[config.mk]
export PLATFORM = ihp-sg13g2
export DESIGN_NAME = load_store_unit
export DESIGN_NICKNAME = d
export VERILOG_FILES = /design/src/rtl/load_store_unit.sv
export SDC_FILE = /design/constraint.sdc
export NUM_CORES = 1
export LEC_CHECK = 0
export BUFFER_PORTS_ARGS = -buffer_cell sg13g2_buf_2
export CAP_MARGIN = 10
export CORE_MARGIN = 20
export CORE_UTILIZATION = 47
export CTS_CLUSTER_SIZE = 8
export DETAILED_ROUTE_END_ITERATION = 8
export HOLD_SLACK_MARGIN = 0.1
export PLACE_DENSITY = 0.78
export SLEW_MARGIN = 20
export SYNTH_ARGS = -nofsm -noshare
export SYNTH_HDL_FRONTEND = slang
export SYNTH_SLANG_ARGS = --single-unit
[constraint.sdc]
create_clock -name clock -period 1 [get_ports clock]
set_input_delay 0.05 -clock clock [delete_from_list [all_inputs] [get_ports clock]]
set_output_delay 0.05 -clock clock [all_outputs]
set_load 0.02 [all_outputs]
[src/rtl/load_store_unit.sv]
// rtl/load_store_unit.sv - single-request load/store unit between the memory stage and a word-wide dmem
// Sub-word stores are done as read-modify-write so dmem only ever sees whole-word accesses.
module load_store_unit #(
    parameter int ADDR_WIDTH = 32,
    parameter int DATA_WIDTH = 32
) (
    input  logic                  clock,
    input  logic                  reset,
    input  logic                  req_valid,
    output logic                  req_ready,
    input  logic                  req_write,
    input  logic [1:0]            req_size,
    input  logic                  req_unsigned,
    input  logic [ADDR_WIDTH-1:0] req_addr,
    input  logic [DATA_WIDTH-1:0] req_wdata,
    output logic                  resp_valid,
    output logic [DATA_WIDTH-1:0] resp_rdata,
    output logic                  resp_misaligned,
    output logic                  mem_enable,
    output logic [ADDR_WIDTH-1:0] mem_address,
    output logic [DATA_WIDTH-1:0] mem_data_in,
    output logic                  mem_write_enable,
    output logic                  mem_read_enable,
    input  logic [DATA_WIDTH-1:0] mem_data_out
);

    typedef enum logic [2:0] {IDLE, RD, WAIT, WR, RESP} state_t;

    state_t      state;
    logic        write_q;
    logic [1:0]  size_q;
    logic        unsigned_q;
    logic [1:0]  offset_q;
    logic [15:0] wdata_q;

    function automatic logic is_misaligned(input logic [1:0] size, input logic [1:0] offset);
        return (size == 2'b11) || (size == 2'b01 && offset[0]) ||
               (size == 2'b10 && offset != 2'b00);
    endfunction

    // Aligned halves sit at offset 0 or 2, so one byte-granular shift serves both sizes.
    function automatic logic [31:0] extract(input logic [31:0] word, input logic [1:0] size,
                                            input logic [1:0] offset, input logic uns);
        logic [31:0] shifted;
        logic [31:0] result;
        shifted = word >> {offset, 3'b000};
        result  = word;
        if (size == 2'b00)
            result = uns ? {24'h0, shifted[7:0]} : {{24{shifted[7]}}, shifted[7:0]};
        else if (size == 2'b01)
            result = uns ? {16'h0, shifted[15:0]} : {{16{shifted[15]}}, shifted[15:0]};
        return result;
    endfunction

    function automatic logic [31:0] merge(input logic [31:0] word, input logic [15:0] wdata,
                                          input logic [1:0] size, input logic [1:0] offset);
        logic [31:0] result;
        result = word;
        if (size == 2'b00)
            result[{offset, 3'b000} +: 8] = wdata[7:0];
        else
            result[{offset[1], 4'b0000} +: 16] = wdata;
        return result;
    endfunction

    always_ff @(posedge clock or negedge reset) begin
        if (!reset) begin
            state            <= IDLE;
            req_ready        <= 1'b1;
            resp_valid       <= 1'b0;
            resp_rdata       <= '0;
            resp_misaligned  <= 1'b0;
            mem_enable       <= 1'b0;
            mem_address      <= '0;
            mem_data_in      <= '0;
            mem_write_enable <= 1'b0;
            mem_read_enable  <= 1'b0;
            write_q          <= 1'b0;
            size_q           <= 2'b00;
            unsigned_q       <= 1'b0;
            offset_q         <= 2'b00;
            wdata_q          <= '0;
        end else begin
            resp_valid      <= 1'b0;
            resp_rdata      <= '0;
            resp_misaligned <= 1'b0;
            case (state)
                IDLE: if (req_valid) begin
                    req_ready   <= 1'b0;
                    write_q     <= req_write;
                    size_q      <= req_size;
                    unsigned_q  <= req_unsigned;
                    offset_q    <= req_addr[1:0];
                    wdata_q     <= req_wdata[15:0];
                    mem_address <= {req_addr[ADDR_WIDTH-1:2], 2'b00};
                    if (is_misaligned(req_size, req_addr[1:0])) begin
                        state           <= RESP;
                        resp_valid      <= 1'b1;
                        resp_misaligned <= 1'b1;
                    end else if (req_write && req_size == 2'b10) begin
                        state            <= WR;
                        mem_enable       <= 1'b1;
                        mem_write_enable <= 1'b1;
                        mem_data_in      <= req_wdata;
                    end else begin
                        state           <= RD;
                        mem_enable      <= 1'b1;
                        mem_read_enable <= 1'b1;
                    end
                end
                RD: begin
                    state           <= WAIT;
                    mem_enable      <= 1'b0;
                    mem_read_enable <= 1'b0;
                end
                WAIT: if (write_q) begin
                    state            <= WR;
                    mem_enable       <= 1'b1;
                    mem_write_enable <= 1'b1;
                    mem_data_in      <= merge(mem_data_out, wdata_q, size_q, offset_q);
                end else begin
                    state      <= RESP;
                    resp_valid <= 1'b1;
                    resp_rdata <= extract(mem_data_out, size_q, offset_q, unsigned_q);
                end
                WR: begin
                    state            <= RESP;
                    mem_enable       <= 1'b0;
                    mem_write_enable <= 1'b0;
                    resp_valid       <= 1'b1;
                end
                RESP: begin
                    state     <= IDLE;
                    req_ready <= 1'b1;
                end
                default: begin
                    state     <= IDLE;
                    req_ready <= 1'b1;
                end
            endcase
        end
    end

endmodule

Yosys cells after proc, flatten, opt, wreduce, memory -nomap -nowiden

Cells that the tools add are included.

Output and inout port bits: 102
Word-level logic and storage cells: 93
Bits of input ports: 103
Register bits: 125

Multiplexer cells: 38
Reductions and logical operators: 20
Equal/unequal tests: 12
$add $sub $neg: 2
Shift operators: 5
Bitwise gates (word level): 1

Operators with widths:

| kind                                                                     | count |
|---|---|
| 32-bit 2-to-1 mux                                                        | 11 |
| 32-bit bitwise mux                                                       | 2 |
| 32-bit case mux with 2 select lines                                      | 1 |
| 16-bit by 7-bit variable shift with 32-bit output (first input constant) | 1 |
| 8-bit by 7-bit variable shift with 32-bit output (first input constant)  | 1 |
| 16-bit by 7-bit variable part select with 32-bit output                  | 1 |
| 8-bit by 7-bit variable part select with 32-bit output                   | 1 |
| 32-bit by 5-bit right shift with 16-bit output                           | 1 |
| 1-bit 2-to-1 mux                                                         | 14 |
| 5-bit negator with 7-bit output                                          | 2 |
| 3-bit case mux with 4 select lines                                       | 1 |
| 2-bit != test (second input constant)                                    | 5 |
| 5-bit AND reduction                                                      | 2 |
| 3-bit 2-to-1 mux                                                         | 3 |
| 1-bit case mux with 3 select lines                                       | 3 |
| 4-bit AND reduction                                                      | 2 |
| 3-bit by 2-bit equality test with 1-bit output (second input constant)   | 2 |
| 2-bit nonzero test                                                       | 3 |
| 3-bit nonzero test                                                       | 2 |
| 2-bit by 1-bit equality test with 1-bit output (second input constant)   | 2 |
| 2-bit equality test (second input constant)                              | 2 |
| 1-bit case mux with 2 select lines                                       | 2 |
| 2-bit AND reduction                                                      | 2 |
| 3-bit by 1-bit equality test with 1-bit output (second input constant)   | 1 |
| other kinds (8)                                                          | 11 |

Logic depth before layout (Yosys ltp)

Gate-level depths: netlist (run 1).

Depth after elaboration: 7
Gate-level depth with buffers: 8
Depth with buffers taken out: 5

Worst setup path after synthesis (run 1)

OpenSTA, ideal clock, no wires.

Path type: register -> register
Start point: reg state[1]
End point: reg mem_data_in[19]
Data arrival time: 0.917 ns
Path buffers: 2
Stages on the path, launching flop included: 8
Required time: 0.872 ns
Setup slack: -0.045 ns
Cells stage by stage: dfrbpq_1 nand2b_2 or4_1 a21oi_2 buf_8 buf_8 o21ai_1 o21ai_1

Cells in the longest elaborated chain, start to end: 3
Elaborated cells on any way between the ends: 9

RTL lines:

| item                                                                                | line | source |
|---|---|---|
| start, declared                                                                     | 29   | `state_t state;` |
| start signal, assigned                                                              | 68   | `state <= IDLE;` |
| start signal, assigned                                                              | 97   | `state <= RESP;` |
| start signal, assigned                                                              | 101  | `state <= WR;` |
| 3-bit by 2-bit equality test with 1-bit output or 3-bit logical NOT (tied branches) | 87   | `case (state)` |
| 2-bit != test (no line) or 2-bit nonzero test (tied branches)                       | --   |  |
| 5-bit AND reduction (no line)                                                       | --   |  |
| end signal, assigned                                                                | 104  | `mem_data_in <= req_wdata;` |
| end signal, assigned                                                                | 120  | `mem_data_in <= merge(mem_data_out, wdata_q, size_q, offset_q);` |
| end, declared                                                                       | 21   | `output logic [DATA_WIDTH-1:0] mem_data_in,` |

Several ways; a longest one is shown, not always the timed one.
A chain may end at the register's enable or synchronous reset.

Final worst setup path (run 1)

Same ends and word-level chain as after synthesis.

==> impl_metrics.yaml, run 1 <==
finish:
  ff_latch_area_mm2: 0.00613
  drive_gt1_share_pct: 35.5
  fin_util_pct: 75.9
  area_delta_synth_final_pct: 58.1
  fillerInstances: 904
  multi_input_area_mm2: 0.00465
  fin_nets: 1163
  diodes: 0
  finalInstanceArea_mm2: 0.0176
floorplanning:
  die_area_mm2: 0.0376
  die_y_um: 194
  n_tap_cell: 0
  row_count: 40
  initial_core_util_pct: 48.0
  core_area_mm2: 0.0232
  fp.dieW_um: 194
  ios: 205
sta:
  slew_headroom_pct: 90.9
  setup_ws_ns: -0.0475
  period_share_pct: 105
  min_period_ns: 1.05
  drv_fanout: 1
  slew_viol_final: 0
  tightest_slew_ns: 0.228
  finalHoldWorstSlack_ns: 0.0999
  fmax_ghz: 0.955
  skew_ns: 0.0112
  rsz0062_at_grt: "yes"
  finalSetupViolations: 45
  hold_violations: 0
synthesis:
  yosys_warnings: 1
  yosysSeqAreaShare_pct: 54.9
  synth_top_area_share_pct: 54.9
  ys_seq_elements: 125
  yosys.area.top_type: "dfrbpq_1"
  syn-instance-count: 607
  synth_common_cells: "125 x dfrbpq_1, 78 x mux2_1, 73 x o21ai_1, 61 x nand2_1, 55 x a21oi_1"
  synth.avg_cell_area_um2: 18.4
  synth_top_flop_cell: "dfrbpq_1"
  synthDistinctLibCells: 30
  synth_most_common_cell: "dfrbpq_1"
  synthesis.area_mm2: 0.0111
  synth_area_leaders: "dfrbpq_1 55%, mux2_1 13%, o21ai_1 5.9%"
global_routing:
  grt_pass1_vias: 6214
  overflow: 0
  grt_pass1_wl_um: 47300
  grt_use_total_pct: 11.5
  antenna_found_initial: 0
  grt_start_max_net_pins: 17
clock_network:
  cts_buffer_depth: 3
  htreeDepth: 5
  clock-root-buffer: "buf_8"
  insertion_delay_ns: 0.37
  cts.sinks: 125
  cts_tree: "built"
  path_clk_slew_ns: 0.02
  cts_inserted_buffers: 49
power_and_ir_drop:
  ir_drop_mv: 22.0
  p_per_area_mw_per_mm2: 1520
  power_w: 0.0267
  cellLeakagePower_nw: 545
worst_setup_path:
  cp_top_family: "simple AND/OR/NAND/NOR gates"
  worst_path_max_delay_cell: "or4_1"
  startpoint_type: "register"
  critPathMaxFanout: 8
  cp_num_buf_inv: 2
  worst-endpoint-required_ns: 1.23
  crit_type: "register to register"
  cp_cell_sequence: "nand2b_2, or4_1, a21oi_2, buf_8, buf_8, o21ai_1, o21ai_1"
  cp.arrival_ns: 1.28
  slowest_delay_ns: 0.20
  endpoint_kind: "register"
place:
  dpl.hpwl_um: 22900
  dpl_cell_area_mm2: 0.0139
  dp_slack_ns: -0.0873
  numPortBuffers: 202
  place_congestion: 0.607
status:
  violations: "max-fanout violations, negative setup slack"
  outcome: "finished, violations left"
flow_run:
  maxCapViolations: 0
detailed_routing:
  drt-vias-per-instance: 5.92
  drc_errors: 0
  dr.pass1.iters: 5
  routed_wl_um: 33100
  vias: 6283
  drt_iter0_drc: 419
  ant_nets: 0
  avgRoutedWirePerCell_um: 31.2
worst_hold_path:
  min_path_type: "primary input to register"
[area by class of cell]
| class | count | share of cell area (%) |
|---|---|---|
| sequential | 125 | 34.8 |
| tie | 2 | 0.0824 |
| clock buffer | 49 | 8.53 |
| multi-input combinational | 417 | 26.4 |
| timing repair buffer | 450 | 29.7 |
| inverter | 15 | 0.474 |
| clock inverter | 3 | 0.0926 |
[worst min-delay path: stages]
cell      delay (ns)
buf_2           0.06
nand3b_1        0.06
or4_1           0.12
buf_1           0.08
a21oi_1         0.06
[metrics by stage]
step	instances	TNS [ns]
final	1061	-0.712
after global routing	1061	-3.08
after CTS	1053	-2.88
after detailed placement	898	-4.79
after global placement	898	-2.38
after floorplan	608	-0.651
[placed cells by master, fill, tap and decap left out, types with 4 or more instances in the layout]
cell,n
inv_1,17
a21oi_1,43
dfrbpq_2,4
buf_8,61
a221oi_1,8
nor2_1,45
buf_1,74
nor2b_1,11
buf_4,10
nand2b_1,10
nor3_2,5
buf_16,18
a22oi_1,22
buf_2,233
a21oi_2,13
dfrbpq_1,121
nor3_1,8
nand2_2,19
mux2_1,78
nand3_1,7
a21o_1,5
dlygate4sd3_1,103
o21ai_1,73
or2_1,5
nand2_1,43
and2_1,4
[flip-flops by register name (all words and copies together) (netlist names)]
register	flops
size_q	2
mem_address	30
write_q	1
unsigned_q	1
mem_enable	1
state	3
wdata_q	16
offset_q	2
resp_rdata	32
mem_data_in	32
resp_valid	1
mem_write_enable	1
resp_misaligned	1
req_ready	1
mem_read_enable	1
[path summary, 6_finish.rpt]
path | from | end | slack [ns] | cells after the start
max in group asynchronous | reset | mem_data_in[21] | 0.26 | 4
min in group asynchronous | reset | mem_address[8] | 0.46 | 3
max reg2reg | state[1] | mem_data_in[19] | -0.05 | 7
min reg2reg | mem_data_in[10] | mem_data_in[10] | 0.28 | 2
min | req_size[1] | state[1] | 0.1 | 5
max | state[1] | mem_data_in[19] | -0.05 | 7
[what timing repair did]
action | 4_1_cts | 5_1_grt
gates resized for setup | 20 | 58
setup endpoints to repair | 90 | 111
hold endpoints to repair | 129 | 7
pin swaps | 7 | 41
hold buffers | 102 | 4
setup buffers | 1 | 7
[routing by layer]
| layer | vias to the layer above | GRT usage, % | wire length (um) |
|---|---|---|---|
| Metal5 | - | 0 | 0 |
| Metal4 | 0 | 0.347 | 1570 |
| Metal3 | 262 | 17.4 | 14100 |
| Metal2 | 2886 | 29.6 | 17400 |
| Metal1 | 3135 | - | - |
[report_power, final]
group / internal, W / switching (W)
registers: 0.00951 / 0.000886
clock network: 0.00474 / 0.00187
logic: 0.00490 / 0.00480
[kinds of logic (layout without fill, tap and decap cells)]
kind of cell / Yosys count / after routing / synth area share [%]
AO/OA/AOI/OAI: 165 / 165 / 14.4
AND/OR/NAND/NOR: 174 / 174 / 12.7
flip-flops: 125 / 125 / 54.9
buffers and inverters: 64 / 517 / 5.22
multiplexers: 78 / 78 / 12.7
other: 1 / 2 / 0.0651
Note: power is estimated with default switching activity, not from simulation.
==> inputs of run 2 (changes only) <==
--- a/config.mk
+++ b/config.mk
@@ -5,10 +5,11 @@
 export SDC_FILE = /design/constraint.sdc
 export NUM_CORES = 1
 export LEC_CHECK = 0
+export ABC_AREA = 1
 export BUFFER_PORTS_ARGS = -buffer_cell sg13g2_buf_2
 export CAP_MARGIN = 10
 export CORE_MARGIN = 20
-export CORE_UTILIZATION = 47
+export CORE_UTILIZATION = 48
 export CTS_CLUSTER_SIZE = 8
 export DETAILED_ROUTE_END_ITERATION = 8
 export HOLD_SLACK_MARGIN = 0.1
==> constraint.sdc (replaced) <==
create_clock -name clock -period 1 [get_ports clock]
set_input_delay 0.05 -clock clock [delete_from_list [all_inputs] [get_ports clock]]
set_output_delay 0.05 -clock clock [all_outputs]
set_load 0.05 [all_outputs]
==> impl_metrics.yaml, run 2 <==
power_and_ir_drop:
  ir_drop_mv: 36.7
  cellLeakagePower_nw: 507
  p_per_area_mw_per_mm2: 1540
  power_w: 0.0294
sta:
  drv_fanout: 1
  period_share_pct: 118
  hold_violations: 0
  min_period_ns: 1.18
  finalHoldWorstSlack_ns: 0.0949
  setup_ws_ns: -0.176
  tightest_slew_ns: 0.261
  skew_ns: 0.0124
  finalSetupViolations: 121
  rsz0062_at_grt: "yes"
  fmax_ghz: 0.850
  slew_viol_final: 0
  slew_headroom_pct: 89.6
synthesis:
  synth.avg_cell_area_um2: 15.2
  yosys_warnings: 1
  synthesis.area_mm2: 0.0117
  synth_top_area_share_pct: 52.6
  synth_common_cells: "257 x nand2_1, 125 x dfrbpq_1, 91 x a21oi_1, 55 x nor2_1, 45 x inv_1"
  yosysSeqAreaShare_pct: 52.6
  synth_area_leaders: "dfrbpq_1 53%, nand2_1 16%, a21oi_1 7.1%"
  synthDistinctLibCells: 28
  synth_most_common_cell: "nand2_1"
  syn-instance-count: 768
  synth_top_flop_cell: "dfrbpq_1"
  yosys.area.top_type: "dfrbpq_1"
  ys_seq_elements: 125
worst_hold_path:
  whs_endpoint: "state[1]"
  min_path_cells: 6
  hp-start: "req_addr[0]"
  min_path_type: "primary input to register"
clock_network:
  path_clk_slew_ns: 0.03
  cts.sinks: 125
  cts_inserted_buffers: 49
  cts_buffer_depth: 3
  insertion_delay_ns: 0.37
  cts_tree: "built"
  clock-root-buffer: "buf_8"
  htreeDepth: 5
place:
  numPortBuffers: 202
  dpl.hpwl_um: 24200
  place_congestion: 0.584
  place_inst: 1071
  dp_slack_ns: -0.182
floorplanning:
  fp.dieW_um: 196
  n_tap_cell: 0
  ios: 205
  row_count: 40
  initial_core_util_pct: 49.5
  die_y_um: 196
  core_area_mm2: 0.0235
  die_area_mm2: 0.0383
global_routing:
  overflow: 0
  grt_use_total_pct: 12.8
  grt_start_max_net_pins: 17
  antenna_found_initial: 0
  grt_pass1_vias: 7429
  grt_pass1_wl_um: 55400
worst_setup_path:
  ff2ff_path_depth: 10
  worst-endpoint-required_ns: 1.24
  reg2reg_to: "mem_data_in[29]"
  ff2ff_setup_slack_ns: -0.18
  startpoint_type: "register"
  r2r_start: "state[2]"
  crit_type: "register to register"
  endpoint_kind: "register"
  critPathMaxFanout: 7
  cp.arrival_ns: 1.42
detailed_routing:
  ant_nets: 0
  dr.pass1.iters: 5
  drc_errors: 0
  vias: 7809
  drt_iter0_drc: 759
  routed_wl_um: 39500
  avgRoutedWirePerCell_um: 31.2
  drt-vias-per-instance: 6.17
finish:
  fillerInstances: 765
  reg_top3: "mem_data_in (32), resp_rdata (32), mem_address (30)"
  fin_nets: 1367
  fin_util_pct: 81.5
  drive_gt1_share_pct: 36.5
  layout_commonest_cell: "buf_2"
  final_cells: 1265
  diodes: 0
  area_delta_synth_final_pct: 64.4
  final_cell_mix: "236 x buf_2, 219 x nand2_1, 119 x dfrbpq_1"
status:
  outcome: "finished, violations left"
  violations: "max-fanout violations, negative setup slack"
flow_run:
  maxCapViolations: 0
-- run 2: changes by cell type in the layout (fill, tap and decap cells not counted), moves of 18 or more --
cell,delta
o21ai_1,-34
nand2_2,+21
nor2_2,+24
nand3_1,+23
mux2_1,-44
a21oi_2,+18
nand2_1,+176
inv_1,+28
-- run 2: cells by family (layout without fill, tap and decap cells) --
logic type	count (synthesis)	count (layout)	share of synthesized area, %
flops	125	125	52.6
buf+inv	96	592	6.43
compound gates	147	147	11.7
simple gates	365	365	23.9
other cells	1	2	0.0623
mux	34	34	5.30
-- run 2: layout make-up --
cell class	count	area [um^2]	share of cell area, %
clock inverter	3	16.3	0.0853
inverter	48	290	1.52
timing repair buffer	492	6010	31.4
tie	2	14.5	0.0758
clock buffer	49	1500	7.85
multi-input combinational	546	5180	27.0
sequential	125	6130	32.0
-- run 2: worst max-delay path: stages, from the launching register on --
cell,delay (ns)
dfrbpq_2,0.20
nor3_2,0.12
nand3_1,0.14
nand3_1,0.08
buf_4,0.11
nor2_2,0.05
nand2_2,0.05
buf_8,0.09
buf_8,0.09
nand2_1,0.06
nand2_1,0.06
-- run 2: power by group --
group          internal (W)  switching [W]
Clock               0.00474        0.00198
Sequential          0.00946       0.000879
Combinational       0.00510        0.00729
Total                0.0193         0.0101
-- run 2: how the worst max path moves through the flow --
| stage | startpoint | end | cells after the start |
|---|---|---|---|
| 2_1_floorplan | state[0] | mem_data_in[10] | 11 |
| 3_3_place_gp | size_q[1] | mem_data_in[5] | 8 |
| 3_5_place_dp | size_q[1] | mem_data_in[5] | 8 |
| 4_1_cts | state[2] | mem_data_in[14] | 11 |
| 5_1_grt | state[1] | mem_data_in[29] | 10 |
| 6_report | state[2] | mem_data_in[29] | 10 |
-- run 2: layer usage --
metal / up-vias / wire [um] / global-route usage, %
Metal5: - / 97 / 0
Metal4: 28 / 3770 / 1.19
Metal3: 536 / 16100 / 18.7
Metal2: 3648 / 19600 / 33.2
Metal1: 3597 / - / -
-- run 2: per-stage QoR --
stage | area (um^2) | TNS, ns
after global routing | 19200 | -17.52
after detailed placement | 14700 | -11.46
after CTS | 18500 | -3.17
after floorplan | 11800 | -6.61
after global placement | 14600 | -6.91
final | 19200 | -11.62
-- run 2: what timing repair did --
item / 4_1_cts / 5_1_grt
pin swaps: 16 / 25
setup buffers: 20 / 24
setup endpoints to repair: 98 / 116
hold buffers: 106 / 0
gates cloned: 0 / 0
resized for setup: 87 / 98
endpoints found under the hold margin: 128 / 0
